==> config.mk <==
export PLATFORM = asap7
export DESIGN_NAME = hazard_ctrl
export DESIGN_NICKNAME = d
export VERILOG_FILES = /design/src/rtl/hazard_ctrl.sv
export SDC_FILE = /design/constraint.sdc
export NUM_CORES = 1
export LEC_CHECK = 0
export BUFFER_PORTS_ARGS = -buffer_cell BUFx2_ASAP7_75t_R
export CORE_MARGIN = 2.5
export CORE_UTILIZATION = 55
export CORNER = TC
export DETAILED_ROUTE_END_ITERATION = 12
export PLACE_DENSITY = 0.79
export SETUP_SLACK_MARGIN = 50.0
export SYNTH_ARGS = -nofsm -noshare
export SYNTH_HDL_FRONTEND = slang
export SYNTH_SLANG_ARGS = --single-unit
==> constraint.sdc <==
# times in ps, capacitances in fF
create_clock -name clk -period 490 [get_ports clk]
set_input_delay 49 -clock clk [delete_from_list [all_inputs] [get_ports clk]]
set_output_delay 49 -clock clk [all_outputs]
set_load 5 [all_outputs]
==> src/rtl/hazard_ctrl.sv <==
// Pipeline sequencing controller: decides each cycle whether PC and stage registers
// advance, hold or take a bubble (load-use, ID redirects, dmem waits with timeout).
module hazard_ctrl #(
  parameter int REG_ADDR_WIDTH = 5,
  parameter int CNT_WIDTH      = 32,
  parameter int MEM_TIMEOUT    = 16
) (
  input  logic                      clk,
  input  logic                      rst_n,
  input  logic [6:0]                IF_ID_inst_opcode,
  input  logic [REG_ADDR_WIDTH-1:0] IF_ID_rs1,
  input  logic [REG_ADDR_WIDTH-1:0] IF_ID_rs2,
  input  logic [6:0]                ID_EX_inst_opcode,
  input  logic                      ID_EX_reg_wr_en,
  input  logic [REG_ADDR_WIDTH-1:0] ID_EX_rd,
  input  logic                      branch_taken,
  input  logic                      dmem_req,
  input  logic                      dmem_ack,
  output logic                      pc_wr_en,
  output logic                      IF_ID_wr_en,
  output logic                      IF_ID_flush,
  output logic                      ID_EX_flush,
  output logic                      EX_MEM_wr_en,
  output logic                      MEM_WB_wr_en,
  output logic                      mem_err,
  output logic [CNT_WIDTH-1:0]      stall_cnt,
  output logic [CNT_WIDTH-1:0]      flush_cnt,
  output logic                      state_dbg
);

  localparam logic [6:0] OP_LW     = 7'b0000011;
  localparam logic [6:0] OP_SW     = 7'b0100011;
  localparam logic [6:0] OP_R_TYPE = 7'b0110011;
  localparam logic [6:0] OP_BEQ    = 7'b1100011;
  localparam logic [6:0] OP_JAL    = 7'b1101111;

  localparam logic [0:0] RUN      = 1'b0;
  localparam logic [0:0] MEM_WAIT = 1'b1;

  localparam logic [7:0]           WAIT_LAST = 8'(MEM_TIMEOUT - 1);
  localparam logic [CNT_WIDTH-1:0] CNT_MAX   = '1;
  localparam logic [CNT_WIDTH-1:0] CNT_ONE   = CNT_WIDTH'(1);

  logic [0:0] state, state_nxt;
  logic [7:0] wait_cnt, wait_cnt_nxt;
  logic       err_set;
  logic       rs1_used, rs2_used, hz, mw, timeout;

  // Only a load in EX can stall; ALU results reach ID through forwarding.
  always_comb begin
    rs1_used = (IF_ID_inst_opcode != OP_JAL);
    rs2_used = (IF_ID_inst_opcode == OP_R_TYPE) || (IF_ID_inst_opcode == OP_SW) ||
               (IF_ID_inst_opcode == OP_BEQ);
    hz = (ID_EX_inst_opcode == OP_LW) && ID_EX_reg_wr_en && (ID_EX_rd != '0) &&
         ((rs1_used && (ID_EX_rd == IF_ID_rs1)) || (rs2_used && (ID_EX_rd == IF_ID_rs2)));
    timeout = (state == MEM_WAIT) && (wait_cnt == WAIT_LAST);
    mw      = dmem_req && !dmem_ack && !timeout;
  end

  always_comb begin
    pc_wr_en     = 1'b1;
    IF_ID_wr_en  = 1'b1;
    IF_ID_flush  = 1'b0;
    ID_EX_flush  = 1'b0;
    EX_MEM_wr_en = 1'b1;
    MEM_WB_wr_en = 1'b1;
    if (!rst_n) begin
      pc_wr_en     = 1'b0;
      IF_ID_wr_en  = 1'b0;
      IF_ID_flush  = 1'b1;
      ID_EX_flush  = 1'b1;
      EX_MEM_wr_en = 1'b0;
      MEM_WB_wr_en = 1'b0;
    end else if (mw) begin
      pc_wr_en     = 1'b0;
      IF_ID_wr_en  = 1'b0;
      EX_MEM_wr_en = 1'b0;
      MEM_WB_wr_en = 1'b0;
    end else if (hz) begin
      // Branch operands are not valid yet, so the redirect re-resolves next cycle.
      pc_wr_en    = 1'b0;
      IF_ID_wr_en = 1'b0;
      ID_EX_flush = 1'b1;
    end else begin
      IF_ID_flush = branch_taken;
    end
  end

  always_comb begin
    state_nxt    = state;
    wait_cnt_nxt = wait_cnt;
    err_set      = 1'b0;
    case (state)
      RUN: begin
        if (dmem_req && !dmem_ack) begin
          state_nxt    = MEM_WAIT;
          wait_cnt_nxt = 8'd1;
        end
      end
      MEM_WAIT: begin
        if (mw) begin
          wait_cnt_nxt = wait_cnt + 8'd1;
        end else begin
          state_nxt    = RUN;
          wait_cnt_nxt = 8'd0;
          err_set      = timeout;
        end
      end
      default: begin
        state_nxt    = RUN;
        wait_cnt_nxt = 8'd0;
      end
    endcase
  end

  always_ff @(posedge clk or negedge rst_n) begin
    if (!rst_n) begin
      state     <= RUN;
      wait_cnt  <= 8'd0;
      mem_err   <= 1'b0;
      stall_cnt <= '0;
      flush_cnt <= '0;
    end else begin
      state    <= state_nxt;
      wait_cnt <= wait_cnt_nxt;
      if (err_set) mem_err <= 1'b1;
      if (!pc_wr_en && (stall_cnt != CNT_MAX)) stall_cnt <= stall_cnt + CNT_ONE;
      if (IF_ID_flush && (flush_cnt != CNT_MAX)) flush_cnt <= flush_cnt + CNT_ONE;
    end
  end

  assign state_dbg = state[0];

endmodule

======== After elaboration in Yosys (flattened, before gate mapping) ========
Index checks and enable logic that the tools add are counted.
cells by class
  add/subtract/negate cells ............... 3
  $mul .................................... 0
  div/mod/pow operators ................... 0
  order comparisons ....................... 0
  equality and inequality tests ........... 11
  shift-type cells ........................ 0
  muxes and demuxes ....................... 19
  bitwise operators ....................... 1
  reduce and logical (&&, ||, !) cells .... 17
operators by type and width
  operator                                              count
  adder 32 x 1 -> 32 bit (second input constant)        2
  inequality test 32 bit (second input constant)        2
  two-way mux 8 bit                                     2
  one-hot mux 8 bit (2 select lines)                    1
  two-way mux 1 bit                                     15
  equality test 7 x 6 -> 1 bit (second input constant)  2
  equality test 5 bit                                   2
  logical AND 1 bit                                     10
  adder 8 x 1 -> 8 bit (second input constant)          1
  equality test 8 x 4 -> 1 bit (second input constant)  1
  equality test 7 x 2 -> 1 bit (second input constant)  1
  equality test 7 bit (second input constant)           1
  inequality test 7 bit (second input constant)         1
  nonzero test 5 bit                                    1
  logical NOT 1 bit                                     3
  logical OR 1 bit                                      3
  inequality test 2 bit (second input constant)         1
  one-hot mux 1 bit (2 select lines)                    1
  NOT 1 bit                                             1
storage, ports and cells
  flip-flop bits (word level) ............. 74
  bits in latches ......................... 0
  bits in writable memories ............... 0
  ROM bits ................................ 0
  input bits .............................. 35
  output and inout bits ................... 72
  logic and storage cells ................. 56
  memories ................................ 0

======== Depth between registers and ports, before layout ========
Gate-level depths: netlist of run 1.
  depth in word-level cells ............... 11
  depth in mapped cells ................... 9
  depth with buffers taken out ............ 8

======== Least setup slack after synthesis of run 1 ========
OpenSTA, ideal clock, no wires.
  path type ............................... reg2reg
  start point ............................. register stall_cnt[1]
  end point ............................... register stall_cnt[2]
  arrival time ............................ 373.6 ps
  data required time ...................... 471.1 ps
  path slack .............................. 97.5 ps
  stages on the path, launching flop included .. 9
  path buffers ............................ 1
  path through ............................ DFFASRHQNx1 > OR5x1 > OR4x1 > OR5x1 > NOR2x1 > AO21x1 > BUFx4f > NOR3x1 > XNOR2x2
on the way
  word-level cells in the longest chain between the ends .. 2
RTL lines
  element                                                         RTL line  source
  from (decl)                                                     26        output logic [CNT_WIDTH-1:0] stall_cnt,
  from (signal assigned)                                          127       if (!pc_wr_en && (stall_cnt != CNT_MAX)) stall_cnt <= stall_cnt + CNT_ONE;
  branches (longest 2 deep; another with adder 32 x 1 -> 32 bit)  --
Parallel ways; which one is timed is not known.
A chain may end at the register's enable or synchronous reset.

======== Worst setup path after layout of run 1 ========
  start point ............................. register stall_cnt[3]
  end point ............................... register stall_cnt[2]
on the way
  word-level cells in the longest chain between the ends .. 2
RTL lines
  element                 RTL line
  inequality test 32 bit  127
  logical AND 1 bit       127
No other way between the ends.

==> results.txt, run 1 <==
- Worst hold slack after final layout: 9.67 ps
- TritonCTS built the clock tree.
- Highest Signal Layer: M5
- In this run the number of H-tree levels came out at 3.
- The worst setup path is launched from a flop.
* Count of distinct cell types in the synthesized netlist: 29
- Mean area per synthesized cell: between 0.1 and 0.15 sq um
- Gpl congestion: 0.560
- Final count of pins violating max slew: 0
- The via count of the first global-routing pass is 4093.
* Via/cell ratio: between 6 and 7
- Across all setup checks in the final design, the least slack found is between 60 and 70 ps.
* Remaining DRCs: 0
* Final Instance Count excl. Fillers: 674
* Share of cells above drive strength 1: 36.0%
- Area of the die: 238 sq um
- The path class of the tightest hold or removal check is in -> async.
- The critical path goes through OR5x1 -> OR4x1 -> OR5x1 -> NOR2x1 -> AO21x1 -> BUFx4 -> NOR3x1 -> XNOR2x2.
* Post-Syn Area: 59.9 sq um
- Summing all placed instances gives a cell area of 72.4 sq um.
- M4 routed WL: 226 um
- Critical Setup Path Class: reg -> reg
- Clock-pin slew was measured on the worst setup and hold paths at 39 ps.
* Synth cell count leaders: INVx1_ASAP7_75t_R, DFFASRHQNx1_ASAP7_75t_R, XNOR2x2_ASAP7_75t_R, OR4x1_ASAP7_75t_R, OR3x1_ASAP7_75t_R
- Number of buffer cells added on primary ports: approximately 110
* Wire length of the first global-routing pass: 2100 um
- After synthesis, the share of flip-flops with an asynchronous set or reset is 100%.
- Counting flops and latches in the post-synthesis netlist gives 74.
- Worst Max-Slew Pin Slew: 173 ps
* Number of warnings issued by yosys: 1
- Tot GR Track Use: 6.69%
* Remaining max-slew budget at the tightest pin: a little under half
- Static Leak: 49.3 nW
- The first detailed-routing pass ran for 4 iterations.
- For flop-to-flop paths, the worst setup slack is about 63 ps.
* Clock latency reported for the late side of the worst-skew pair: 65 ps
- Global-route congestion overflow total: 0
- Achievable Freq: around 2300 MHz
* DIE WIDTH: 15.4 um
- Summed over all layers, the routed wires come to 1320 um.
* Areal power density over the cells: 8330 mW/mm^2
- Summing all non-filler instances in the final layout gives an area of 74.7 sq um.
- MaxCap Viol Count: 0
- Hold violation total from the final report: 0
* Number of nets with antenna violations after routing: 0
- Total chip power: 623 uW
* Critical-path top delay cell: DFFASRHQNx1_ASAP7_75t_R
- In this run the clock root is driven by a BUFx2_ASAP7_75t_R.
* Crit-path most repeated cell: OR5x1_ASAP7_75t_R
- Starting DRC count in detailed routing: about 110
* Standard-cell row count: 37
- Depth of the most critical reg-to-reg path: 8
* CORE AREA: about 100 sq um
- Biggest cell delay along the critical path: about 74 ps
- The layout has about 560 filler cells.
* Worst ir drop on vdd: around 4800 uV
- Finish-stage setup viols: 0
- The flow ran to the end, and the final reports show no timing, DRC or antenna violations.
- Setup repair after global routing left no endpoint under its margin.
* Setup total negative slack: 0 ps
- In this run the worst path has a maximum fanout of 31.
- For this design the top-level I/O count stands at 107.
- Clock skew on the completed layout was measured at 6.99 ps.
- Sequential cell area fraction in the yosys report: 46.8%
* Vertical extent of the die: 15.4 um
- M3 wire length: 632 um
- Post-synth top area share: 46.8%
* DP Worst Slack: around 53 ps
- For the worst setup path, the data required time is about 540 ps.
- The biggest area contributor in the post-synthesis netlist is DFFASRHQNx1_ASAP7_75t_R.
- HPWL after detailed placement: approximately 1100 um
- Starting density of the core: 57.9%
- STA classifies the critical path endpoint as a flop.
- Ranked by total cell area, the synthesized netlist is headed by DFFASRHQNx1_ASAP7_75t_R, XNOR2x2_ASAP7_75t_R, OR4x1_ASAP7_75t_R.
* Ratio of final minimum period to clock period: ~87%
* Clock tree buffer depth: 2
- Post-synthesis to final-layout area growth: 24.7%
- M2 wire length: 423 um
- After detailed routing, the average wire length per cell comes to 1.96 um.
- 0 antenna diodes ended up in the layout.
- Among all flip-flop cells after synthesis, the most frequent one is DFFASRHQNx1_ASAP7_75t_R.
* NumNets Final: 630
- Routed via count: 4360
- For this design, the sink count on the clock tree is 74.
* Arrival time reported for the critical path endpoint: 481 ps
* Synthesized instance count: 403
- Subtracting the final worst setup slack from the clock period gives 427 ps.
- By instance count, the leading cell after synthesis is INVx1_ASAP7_75t_R.
* Final core occ: between 70% and 80%
- Maximum number of pins on one net before global-route repair: 57
- The number of clock buffers added by TritonCTS is 9.
- In this run, placement finished with an instance count of 648.
==> worst paths after layout <==
kind,startpoint,end
min,rst_n,stall_cnt[29]$_DFFE_PN0P_
max,stall_cnt[3]$_DFFE_PN0P_,stall_cnt[2]$_DFFE_PN0P_
max reg2reg,stall_cnt[3]$_DFFE_PN0P_,stall_cnt[2]$_DFFE_PN0P_
min reg2reg,mem_err$_DFFE_PN0P_,mem_err$_DFFE_PN0P_
min in group clk,dmem_ack,wait_cnt[0]$_DFFE_PN0P_
max in group asynchronous,rst_n,flush_cnt[5]$_DFFE_PN0P_
==> worst max-delay path: cells and delay by family (launching register included) <==
kind                      cells  cell delay (ps)
xor gates and xnor gates      1               34
DFF                           1               74
AOI/OAI and AO/OA             1               17
and+or+nand+nor               5              238
buffers and inverters         1               48
==> kinds of logic (layout without fill, tap and decap cells) <==
| family | Yosys count | count (layout) | synth area share (%) |
|---|---|---|---|
| other cells | 1 | 74 | 0.0730 |
| compound gates | 44 | 44 | 7.98 |
| simple gates | 132 | 132 | 21.5 |
| xor+xnor | 60 | 60 | 16.2 |
| buf+inv | 92 | 216 | 7.47 |
| flops | 74 | 74 | 46.8 |
==> state kept, by name (all words and copies together), names as in the netlist <==
register   flops
stall_cnt     32
mem_err        1
state_dbg      1
flush_cnt     32
wait_cnt       8
==> routing by layer <==
metal  vias to the layer above  GRT usage, %
M5                           0          1.73
M3                         324          13.1
M4                          62          4.84
M6                           0             0
M1                        1642             -
M7                           -             0
M2                        2332          13.1
==> final cells by class <==
cell class	instances	area (sq um)	share of cell area (%)
sequential	74	28.1	37.5
multi-input combinational	236	27.4	36.6
timing repair buffer	120	8.95	12.0
inverter	80	3.51	4.70
tie	74	3.24	4.33
tap	74	2.16	2.89
clock buffer	13	1.21	1.62
clock inverter	3	0.248	0.332
==> repair_timing <==
item | 4_1_cts | 5_1_grt
gates resized for setup | 0 | 1
endpoints found under the setup margin | 4 | 10
setup buffers | 5 | 4
hold endpoints to repair | 19 | 0
cloned | 0 | 0
hold buffers | 1 | 0
pin swaps | 0 | 0
==> power breakdown <==
| group | total [mW] | internal [mW] | switching [mW] |
|---|---|---|---|
| combinational | 0.273 | 0.116 | 0.157 |
| sequential | 0.246 | 0.208 | 0.0372 |
| clock | 0.104 | 0.0423 | 0.0620 |
| total | 0.623 | 0.366 | 0.256 |
==> cell usage in the layout (no fill, tap or decap), drive strengths merged <==
| master | Yosys | routed |
|---|---|---|
| AO22 | 1 | 1 |
| NAND3 | 1 | 1 |
| NOR3 | 2 | 2 |
| AND4 | 2 | 2 |
| AOI21 | 5 | 5 |
| AOI211 | 2 | 2 |
| XNOR2 | 50 | 50 |
| AO21 | 11 | 11 |
| OA21 | 11 | 11 |
| XOR2 | 10 | 10 |
| NOR2 | 11 | 11 |
| AND3 | 2 | 2 |
| AND5 | 1 | 1 |
| OR5 | 15 | 15 |
| OR3 | 37 | 37 |
| OAI21 | 13 | 13 |
| OR4 | 41 | 41 |
| AO32 | 1 | 1 |
| AND2 | 9 | 9 |
| INV | 80 | 83 |
| TIEHI | 1 | 74 |
| NAND2 | 5 | 5 |
| DFFASRHQN | 74 | 74 |
| OR2 | 6 | 6 |
| BUF | 12 | 133 |
No activity file was read; power rests on OpenSTA's default activity.
==> run 2: changes to the inputs <==
--- a/config.mk
+++ b/config.mk
@@ -5,7 +5,8 @@
 export SDC_FILE = /design/constraint.sdc
 export NUM_CORES = 1
 export LEC_CHECK = 0
-export BUFFER_PORTS_ARGS = -buffer_cell BUFx2_ASAP7_75t_R
+export BUFFER_PORTS_ARGS = -buffer_cell BUFx4_ASAP7_75t_R
+export CAP_MARGIN = 30
 export CORE_MARGIN = 2.5
 export CORE_UTILIZATION = 55
 export CORNER = TC
==> run 2 against run 1 <==
  * Setup slack gained 0.63 ps
  * Wire length grew 1.1%
  * Sequential share of layout area fell by 1.5 points
  * Critical path type unchanged
  * Critical endpoint unchanged
  * Largest power group unchanged
==> results.txt, run 2 (synthesis gave the netlist of run 1 again) <==
* MaxCap Viol Count: 0 (unchanged)
- Worst path buffer plus inverter count: 1 (unchanged)
- Largest registers: flush_cnt: 32 flops, stall_cnt: 32 flops, wait_cnt: 8 flops
* Hold WC Path Type: in -> async
- Share of cells above drive strength 1: 36.2% (+0.17 points)
* Sequence of cells on the critical path: OR5x1 -> OR4x2 -> OR5x1 -> NOR2x1 -> AO21x1 -> BUFx4 -> NOR3x1 -> XNOR2x2
- TritonCTS built the clock tree.
* Most frequent standard cell in the layout excluding fill and tap cells: BUFx4_ASAP7_75t_R
* Result of the run: finished, final reports clean
- Critical-path top delay cell: DFFASRHQNx1_ASAP7_75t_R
- Number of nets with antenna violations after routing: 0 (unchanged)
* DIE WIDTH: 15.4 um (unchanged)
- Standard-cell row count: 37 (unchanged)
* Setup total negative slack: 0 ps (unchanged)
- The worst setup path is launched from a flop.
- The worst path setup slack after routing came to 63.1 ps (+0.633 ps).
- The fmax is 2340 MHz (+0.15%).
- The level count of the clock H-tree came to 3 (unchanged).
* Clock latency reported for the late side of the worst-skew pair: 63 ps (-2 ps)
* Maximum fanout along the worst path: 31 (unchanged)
* Hold violation total from the final report: 0 (unchanged)
- The cell area after layout is 77.8 sq um (+4.1%).
* Worst Max-Slew Pin Slew: 216 ps (+42.7 ps)
- Setup repair after global routing missed its margin: no
- The final weighted congestion in routability-driven placement came to 0.541 (-3.5%).
- The total iterations of the first detailed-routing run was 2 (-2).
- Worst ir drop on vdd: 4710 uV (-2.4%)
- Post-layout minimum cycle time: 427 ps (-0.633 ps)
* Largest delay share family, worst path: simple AND/OR/NAND/NOR gates
- The overall power came to 635 uW (+1.9%).
* Starting DRC count in detailed routing: 99 (-12%)
- The instance area after placement came to 75.5 sq um (+4.3%).
* Total clock buffers created by CTS: 9 (unchanged)
- NumNets Final: 633 (+0.48%)
- The global-route wire length before repair was 2080 um (-0.95%).
- The static leakage is 55.5 nW (+13%).
* Ratio of final minimum period to clock period: 87.1% (-0.13 points)
* Starting density of the core: 57.9% (unchanged)
- Vias in the first global route: 3987 (-2.6%)
- Antenna diode count: 0 (unchanged)
- Biggest cell delay along the critical path: 71 ps (-3 ps)
- Crit-path most repeated cell: OR5x1_ASAP7_75t_R
* Clock slew seen by the registers of the worst setup and hold paths: 33 ps (-6 ps)
- Tot GR Track Use: 6.63% (-0.068 points)
- The detailed-route DRC error count came to 0 (unchanged).
- Clock tree buffer depth: 2 (unchanged)
* Routed via count: 4465 (+2.4%)
* HPWL after detailed placement: 1070 um (+0.69%)
- Post-synthesis to final-layout area growth: 29.8%
* Global-route congestion overflow total: 0 (unchanged)
- Areal power density over the cells: 8160 mW/mm^2 (-2.1%)
- CTS placed an instance of BUFx2_ASAP7_75t_R at the clock tree root.
- Finish-stage setup viols: 0 (unchanged)
* Average routed wire per standard cell: 1.98 um (+1.1%)
* I/O pin count: 107 (unchanged)
- The core region area is 104 sq um (unchanged).
- The count of buffers from port buffering is 106 (unchanged).
- Final setup skew: 6.47 ps (-0.519 ps)
- Worst Path Required: 536 ps (-7 ps)
- The setup path with the least slack is of type reg -> reg.
- Drt total wl: 1340 um (+1.1%)
* Vertical extent of the die: 15.4 um (unchanged)
* Arrival time reported for the critical path endpoint: 473 ps (-8 ps)
- Final count of pins violating max slew: 0 (unchanged)
- The vias per cell was 6.62 (+2.4%).
* Area of the die: 238 sq um (unchanged)
- The maximum number of pins on one net before global-route repair is 65 (+14%).
- The top cell types in the final layout, fill and taps aside, are BUFx4_ASAP7_75t_R, INVx1_ASAP7_75t_R, DFFASRHQNx1_ASAP7_75t_R, TIEHIx1_ASAP7_75t_R, XNOR2x2_ASAP7_75t_R.
* Sort of element at the end of the critical path: flop
- The CTS sink count is 74 (unchanged).
* Remaining max-slew budget at the tightest pin: 32.5% (-13 points)
- DP Worst Slack: 52.7 ps (-0.151 ps)
-- run 2: cell count changes in the layout (fill, tap and decap cells not counted), sizes merged --
cell  change
BUF       +3
INV       -3
-- run 2: cell type report --
class,count,area (sq um)
clock buffers,13,1.15
well taps,74,2.16
tie cells,74,3.24
flip-flops and latches,74,28.1
fillers,537,25.8
inverters,80,3.51
multi-input cells,236,27.4
repair buffers,123,12.3
-- run 2: tightest hold or removal path, cell delays in order --
cell,delay (ps)
BUFx2_ASAP7_75t_R,13
BUFx2_ASAP7_75t_R,16
BUFx4_ASAP7_75t_R,28
-- run 2: repair_timing --
item | 4_1_cts | 5_1_grt
endpoints found under the setup margin | 5 | 10
setup buffers | 4 | 6
hold buffers | 3 | 0
resized for setup | 0 | 2
cloned | 0 | 0
pin swaps | 1 | 1
endpoints found under the hold margin | 10 | 0
-- run 2: power by group --
| group | total [mW] | internal (mW) | switching [mW] |
|---|---|---|---|
| logic | 0.297 | 0.141 | 0.156 |
| clock network | 0.0912 | 0.0360 | 0.0552 |
| registers | 0.247 | 0.209 | 0.0380 |
-- run 2: final timing paths --
path / start / end / slack [ps] / cells after the start
worst min register to register: mem_err$_DFFE_PN0P_ / mem_err$_DFFE_PN0P_ / 55 / 1
max in group asynchronous: rst_n / stall_cnt[1]$_DFFE_PN0P_ / 355 / 4
min in group clk: dmem_ack / wait_cnt[0]$_DFFE_PN0P_ / 19 / 3
worst max-delay path: stall_cnt[4]$_DFFE_PN0P_ / stall_cnt[2]$_DFFE_PN0P_ / 63 / 8
worst max register to register: stall_cnt[4]$_DFFE_PN0P_ / stall_cnt[2]$_DFFE_PN0P_ / 63 / 8
worst min-delay path: rst_n / mem_err$_DFFE_PN0P_ / 13 / 3
-- run 2: stage by stage --
stage	hold slack, ps	cells	utilization [%]
final	13.1	674	75.1
after global routing	8.28	674	75.1
after CTS	11.1	668	74.5
after detailed placement	55.6	648	72.9
after global placement	56.7	648	72.9
after floorplan	27.8	476	-
-- run 2: metal layers --
layer	share of wire (%)	wire length, um	global-route usage [%]	vias to the layer above
M6	0	0	0	0
M1	-	-	-	1649
M5	2.9	39	1.83	0
M4	17	231	4.84	56
M2	33	441	13.3	2420
M7	0	0	0	-
M3	47	622	12.6	340
==> run 3: changes to the inputs <==
--- a/config.mk
+++ b/config.mk
@@ -7,11 +7,12 @@
 export LEC_CHECK = 0
 export BUFFER_PORTS_ARGS = -buffer_cell BUFx4_ASAP7_75t_R
 export CAP_MARGIN = 30
-export CORE_MARGIN = 2.5
+export CORE_MARGIN = 1
 export CORE_UTILIZATION = 55
 export CORNER = TC
 export DETAILED_ROUTE_END_ITERATION = 12
 export PLACE_DENSITY = 0.79
+export RECOVER_POWER = 100
 export SETUP_SLACK_MARGIN = 50.0
 export SYNTH_ARGS = -nofsm -noshare
 export SYNTH_HDL_FRONTEND = slang
==> run 3 against run 2 <==
  * Sequential share of layout area is essentially flat
  * Wire length shrank 12%
  * Design area is essentially flat
  * Register-to-register slack lost 3 ps
  * Total power grew 0.80%
  * Combinational power shrank 2%
  * Clock skew grew 0.59 ps
  * Non-clock buffer count shrank 3
  * Fmax shrank 0.58%
==> results.txt, run 3 (synthesis gave the netlist of run 1 again) <==
- The sequential share of power was 38.7% (-0.2 points).
- Setup repair after global routing missed its margin: no
* Most frequent standard cell in the layout excluding fill and tap cells: BUFx4_ASAP7_75t_R
* Final Instance Count excl. Fillers: 676 (+0.30%)
- MaxCap Viol Count: 0 (unchanged)
- On the critical path, the stage with the largest delay is an instance of DFFASRHQNx1_ASAP7_75t_R.
- The worst setup path is captured at a flop.
- Total instance count after detailed placement: 651 (+0.46%)
- The final setup skew is 7.06 ps (+0.594 ps).
- The die span in x is 12.4 um (-19%).
* DP Worst Slack: 64.0 ps (+11.3 ps)
* M2 wire length: 399 um (-9.5%)
* Number of hold buffers added after cts: 0 (-3)
- In this run the worst setup path begins at stall_cnt[2]$_DFFE_PN0P_.
* Biggest cell delay along the critical path: 81 ps (+10 ps)
* Total chip power: 640 uW (+0.80%)
* Switching power of the nets: 254 uW (+1.9%)
* Post-layout minimum cycle time: 429 ps (+2.51 ps)
- NumNets Final: 630 (-0.47%)
- The clock group share of total power came to 15.9% (+1.5 points).
- The detailed placement HPWL was 928 um (-13%).
- Among the stages of the critical path, the cell type that occurs most often is OR5x1_ASAP7_75t_R.
- The switching share of power is 39.7% (+0.42 points).
- Static Leak: 55.3 nW (-0.25%)
- The site row count came to 38 (+2.7%).
- Remaining DRCs: 0 (unchanged)
- Starting DRC count in detailed routing: 80 (-19%)
* Depth of the most critical reg-to-reg path: 8 (unchanged)
* Critical Setup Path Class: reg -> reg
* Crit path setup slack, layout: 60.6 ps (-2.51 ps)
* Part of the power in combinational logic: 45.4% (-1.4 points)
- CORE AREA: 106 sq um (+2.7%)
- The endpoint arrival time on the critical path was 483 ps (+10 ps).
* Worst ir drop on vdd: 4760 uV (+1.2%)
- Gpl congestion: 0.557 (+3.0%)
* H-tree depth reported by CTS: 3 (unchanged)
- The tree is rooted in a BUFx2_ASAP7_75t_R.
* Critical path startpoint category: flop
- The routed wire length was 1170 um (-12%).
- Hold violation total from the final report: 0 (unchanged)
- Wire length of the first global-routing pass: 1930 um (-6.9%)
* M4 routed WL: 153 um (-34%)
- Critical path capture point: stall_cnt[2]$_DFFE_PN0P_
* Final count of pins violating max slew: 0 (unchanged)
- Number of detailed-routing iterations run before antenna repair: 4 (+2)
- The run finished with clean final reports.
- Setup total negative slack: 0 ps (unchanged)
- The relative slew slack is 43.3% (+11 points).
- Average routed wire per standard cell: 1.73 um (-13%)
- The maximum number of pins on one net before global-route repair was 44 (-32%).
- The required time of the worst setup path came to 544 ps (+8 ps).
- Largest registers: flush_cnt: 32 flops, stall_cnt: 32 flops, wait_cnt: 8 flops
- Areal power density over the cells: 8220 mW/mm^2 (+0.78%)
- Antenna diode count: 0 (unchanged)
* Maximum fanout along the worst path: 21 (-32%)
- The internal power was 386 uW (about the same).
- Starting density of the core: 56.3% (-1.5 points)
* Worst Max-Slew Pin Slew: 182 ps (-34.4 ps)
* Clock tree buffer depth: 2 (unchanged)
- Clock slew seen by the registers of the worst setup and hold paths: 37 ps (+4 ps)
* Tot GR Track Use: 9.69% (+3.1 points)
- Vias in the first global route: 4116 (+3.2%)
- TritonCTS clock tree: done
- The residual antenna-violating net count after detailed routing was 0 (unchanged).
- Number of clock sinks: 74 (unchanged)
- The share of the core filled with cells is 73.1% (-2.0 points).
- The die height is 12.4 um (-19%).
- The instance area after placement came to 75.9 sq um (+0.58%).
- The endpoint identified for the worst register-to-register timing path is stall_cnt[2]$_DFFE_PN0P_.
- The total congestion overflow came to 0 (unchanged).
* Reg2reg setup slack: 61 ps (-3 ps)
- Worst hold slack after final layout: 14.8 ps (+1.69 ps)
- The fraction of layout cells with a size suffix above 1 is 35.8% (-0.33 points).
- Walking the worst path, the cells encountered are OR5x1 -> OR4x1 -> OR5x1 -> NOR2x1 -> AO21x1 -> BUFx6f -> NOR3x1 -> XNOR2x2.
* Finish-stage setup viols: 0 (unchanged)
* Number of buffer cells added on primary ports: 106 (unchanged)
- Area of the die: 155 sq um (-35%)
- Total clock buffers created by CTS: 9 (unchanged)
- Design Area, Final: 77.8 sq um (about the same)
- Top library cells by usage in the layout, fill and taps aside: BUFx4_ASAP7_75t_R, INVx1_ASAP7_75t_R, DFFASRHQNx1_ASAP7_75t_R, TIEHIx1_ASAP7_75t_R, XNOR2x2_ASAP7_75t_R
* Ratio of final minimum period to clock period: 87.6% (+0.51 points)
- The total number of vias is 4322 (-3.2%).
- The area growth from synthesis to layout came to 29.8% (about the same).
- Achievable Freq: 2330 MHz (-0.58%)
- I/O pin count: 107 (unchanged)
* M3 wire length: 564 um (-9.3%)
- The vias per cell was 6.39 (-3.5%).
- Clock latency reported for the late side of the worst-skew pair: 66 ps (+3 ps)
- Worst r2r src: stall_cnt[2]$_DFFE_PN0P_
- The worst hold path belongs to the class in -> reg.
[run 3: power groups by stage]
stage,clock [mW],combinational (mW),sequential (mW)
after floorplan,0,0.193,0.250
after global placement,0,0.277,0.256
after detailed placement,0,0.281,0.258
after CTS,0.103,0.287,0.250
after global routing,0.109,0.302,0.251
final,0.102,0.290,0.248
[run 3: critical path: cells and delay by family, from the launching register on]
family          cells  cell delay [ps]
compound gates      1               44
simple gates        5              213
flops               1               81
xor+xnor            1               33
buf+inv             1               40
[run 3: layout make-up]
class | count | area [sq um]
repair buffers | 120 | 12.0
multi-input cells | 236 | 27.4
inverters | 80 | 3.50
clock buffers | 12 | 1.11
clock inverters | 4 | 0.292
well taps | 76 | 2.22
fillers | 553 | 28.6
tie cells | 74 | 3.24
flip-flops and latches | 74 | 28.1
[run 3: worst min path at each step]
| stage | cells past startpoint | start | to |
|---|---|---|---|
| floorplan | 0 | rst_n | flush_cnt[0]$_DFFE_PN0P_ |
| global placement | 1 | mem_err$_DFFE_PN0P_ | mem_err$_DFFE_PN0P_ |
| detailed placement | 1 | mem_err$_DFFE_PN0P_ | mem_err$_DFFE_PN0P_ |
| CTS | 3 | dmem_ack | wait_cnt[0]$_DFFE_PN0P_ |
| global route | 3 | dmem_ack | wait_cnt[0]$_DFFE_PN0P_ |
| finish | 3 | dmem_ack | wait_cnt[0]$_DFFE_PN0P_ |
[run 3: timing repair]
action / 4_1_cts / 5_1_grt
endpoints found under the hold margin: 0 / 0
setup buffers: 4 / 5
endpoints found under the setup margin: 3 / 10
pin swaps: 1 / 0
resized for setup: 0 / 1
[run 3: per-layer routing]
metal  vias to the layer above  share of wire, %  track usage [%]
M7                           -                 0                0
M1                        1645                 -                -
M3                         293                48             18.7
M6                           0                 0                0
M5                           0               4.4             3.92
M4                          58                13             4.68
M2                        2326                34             20.7
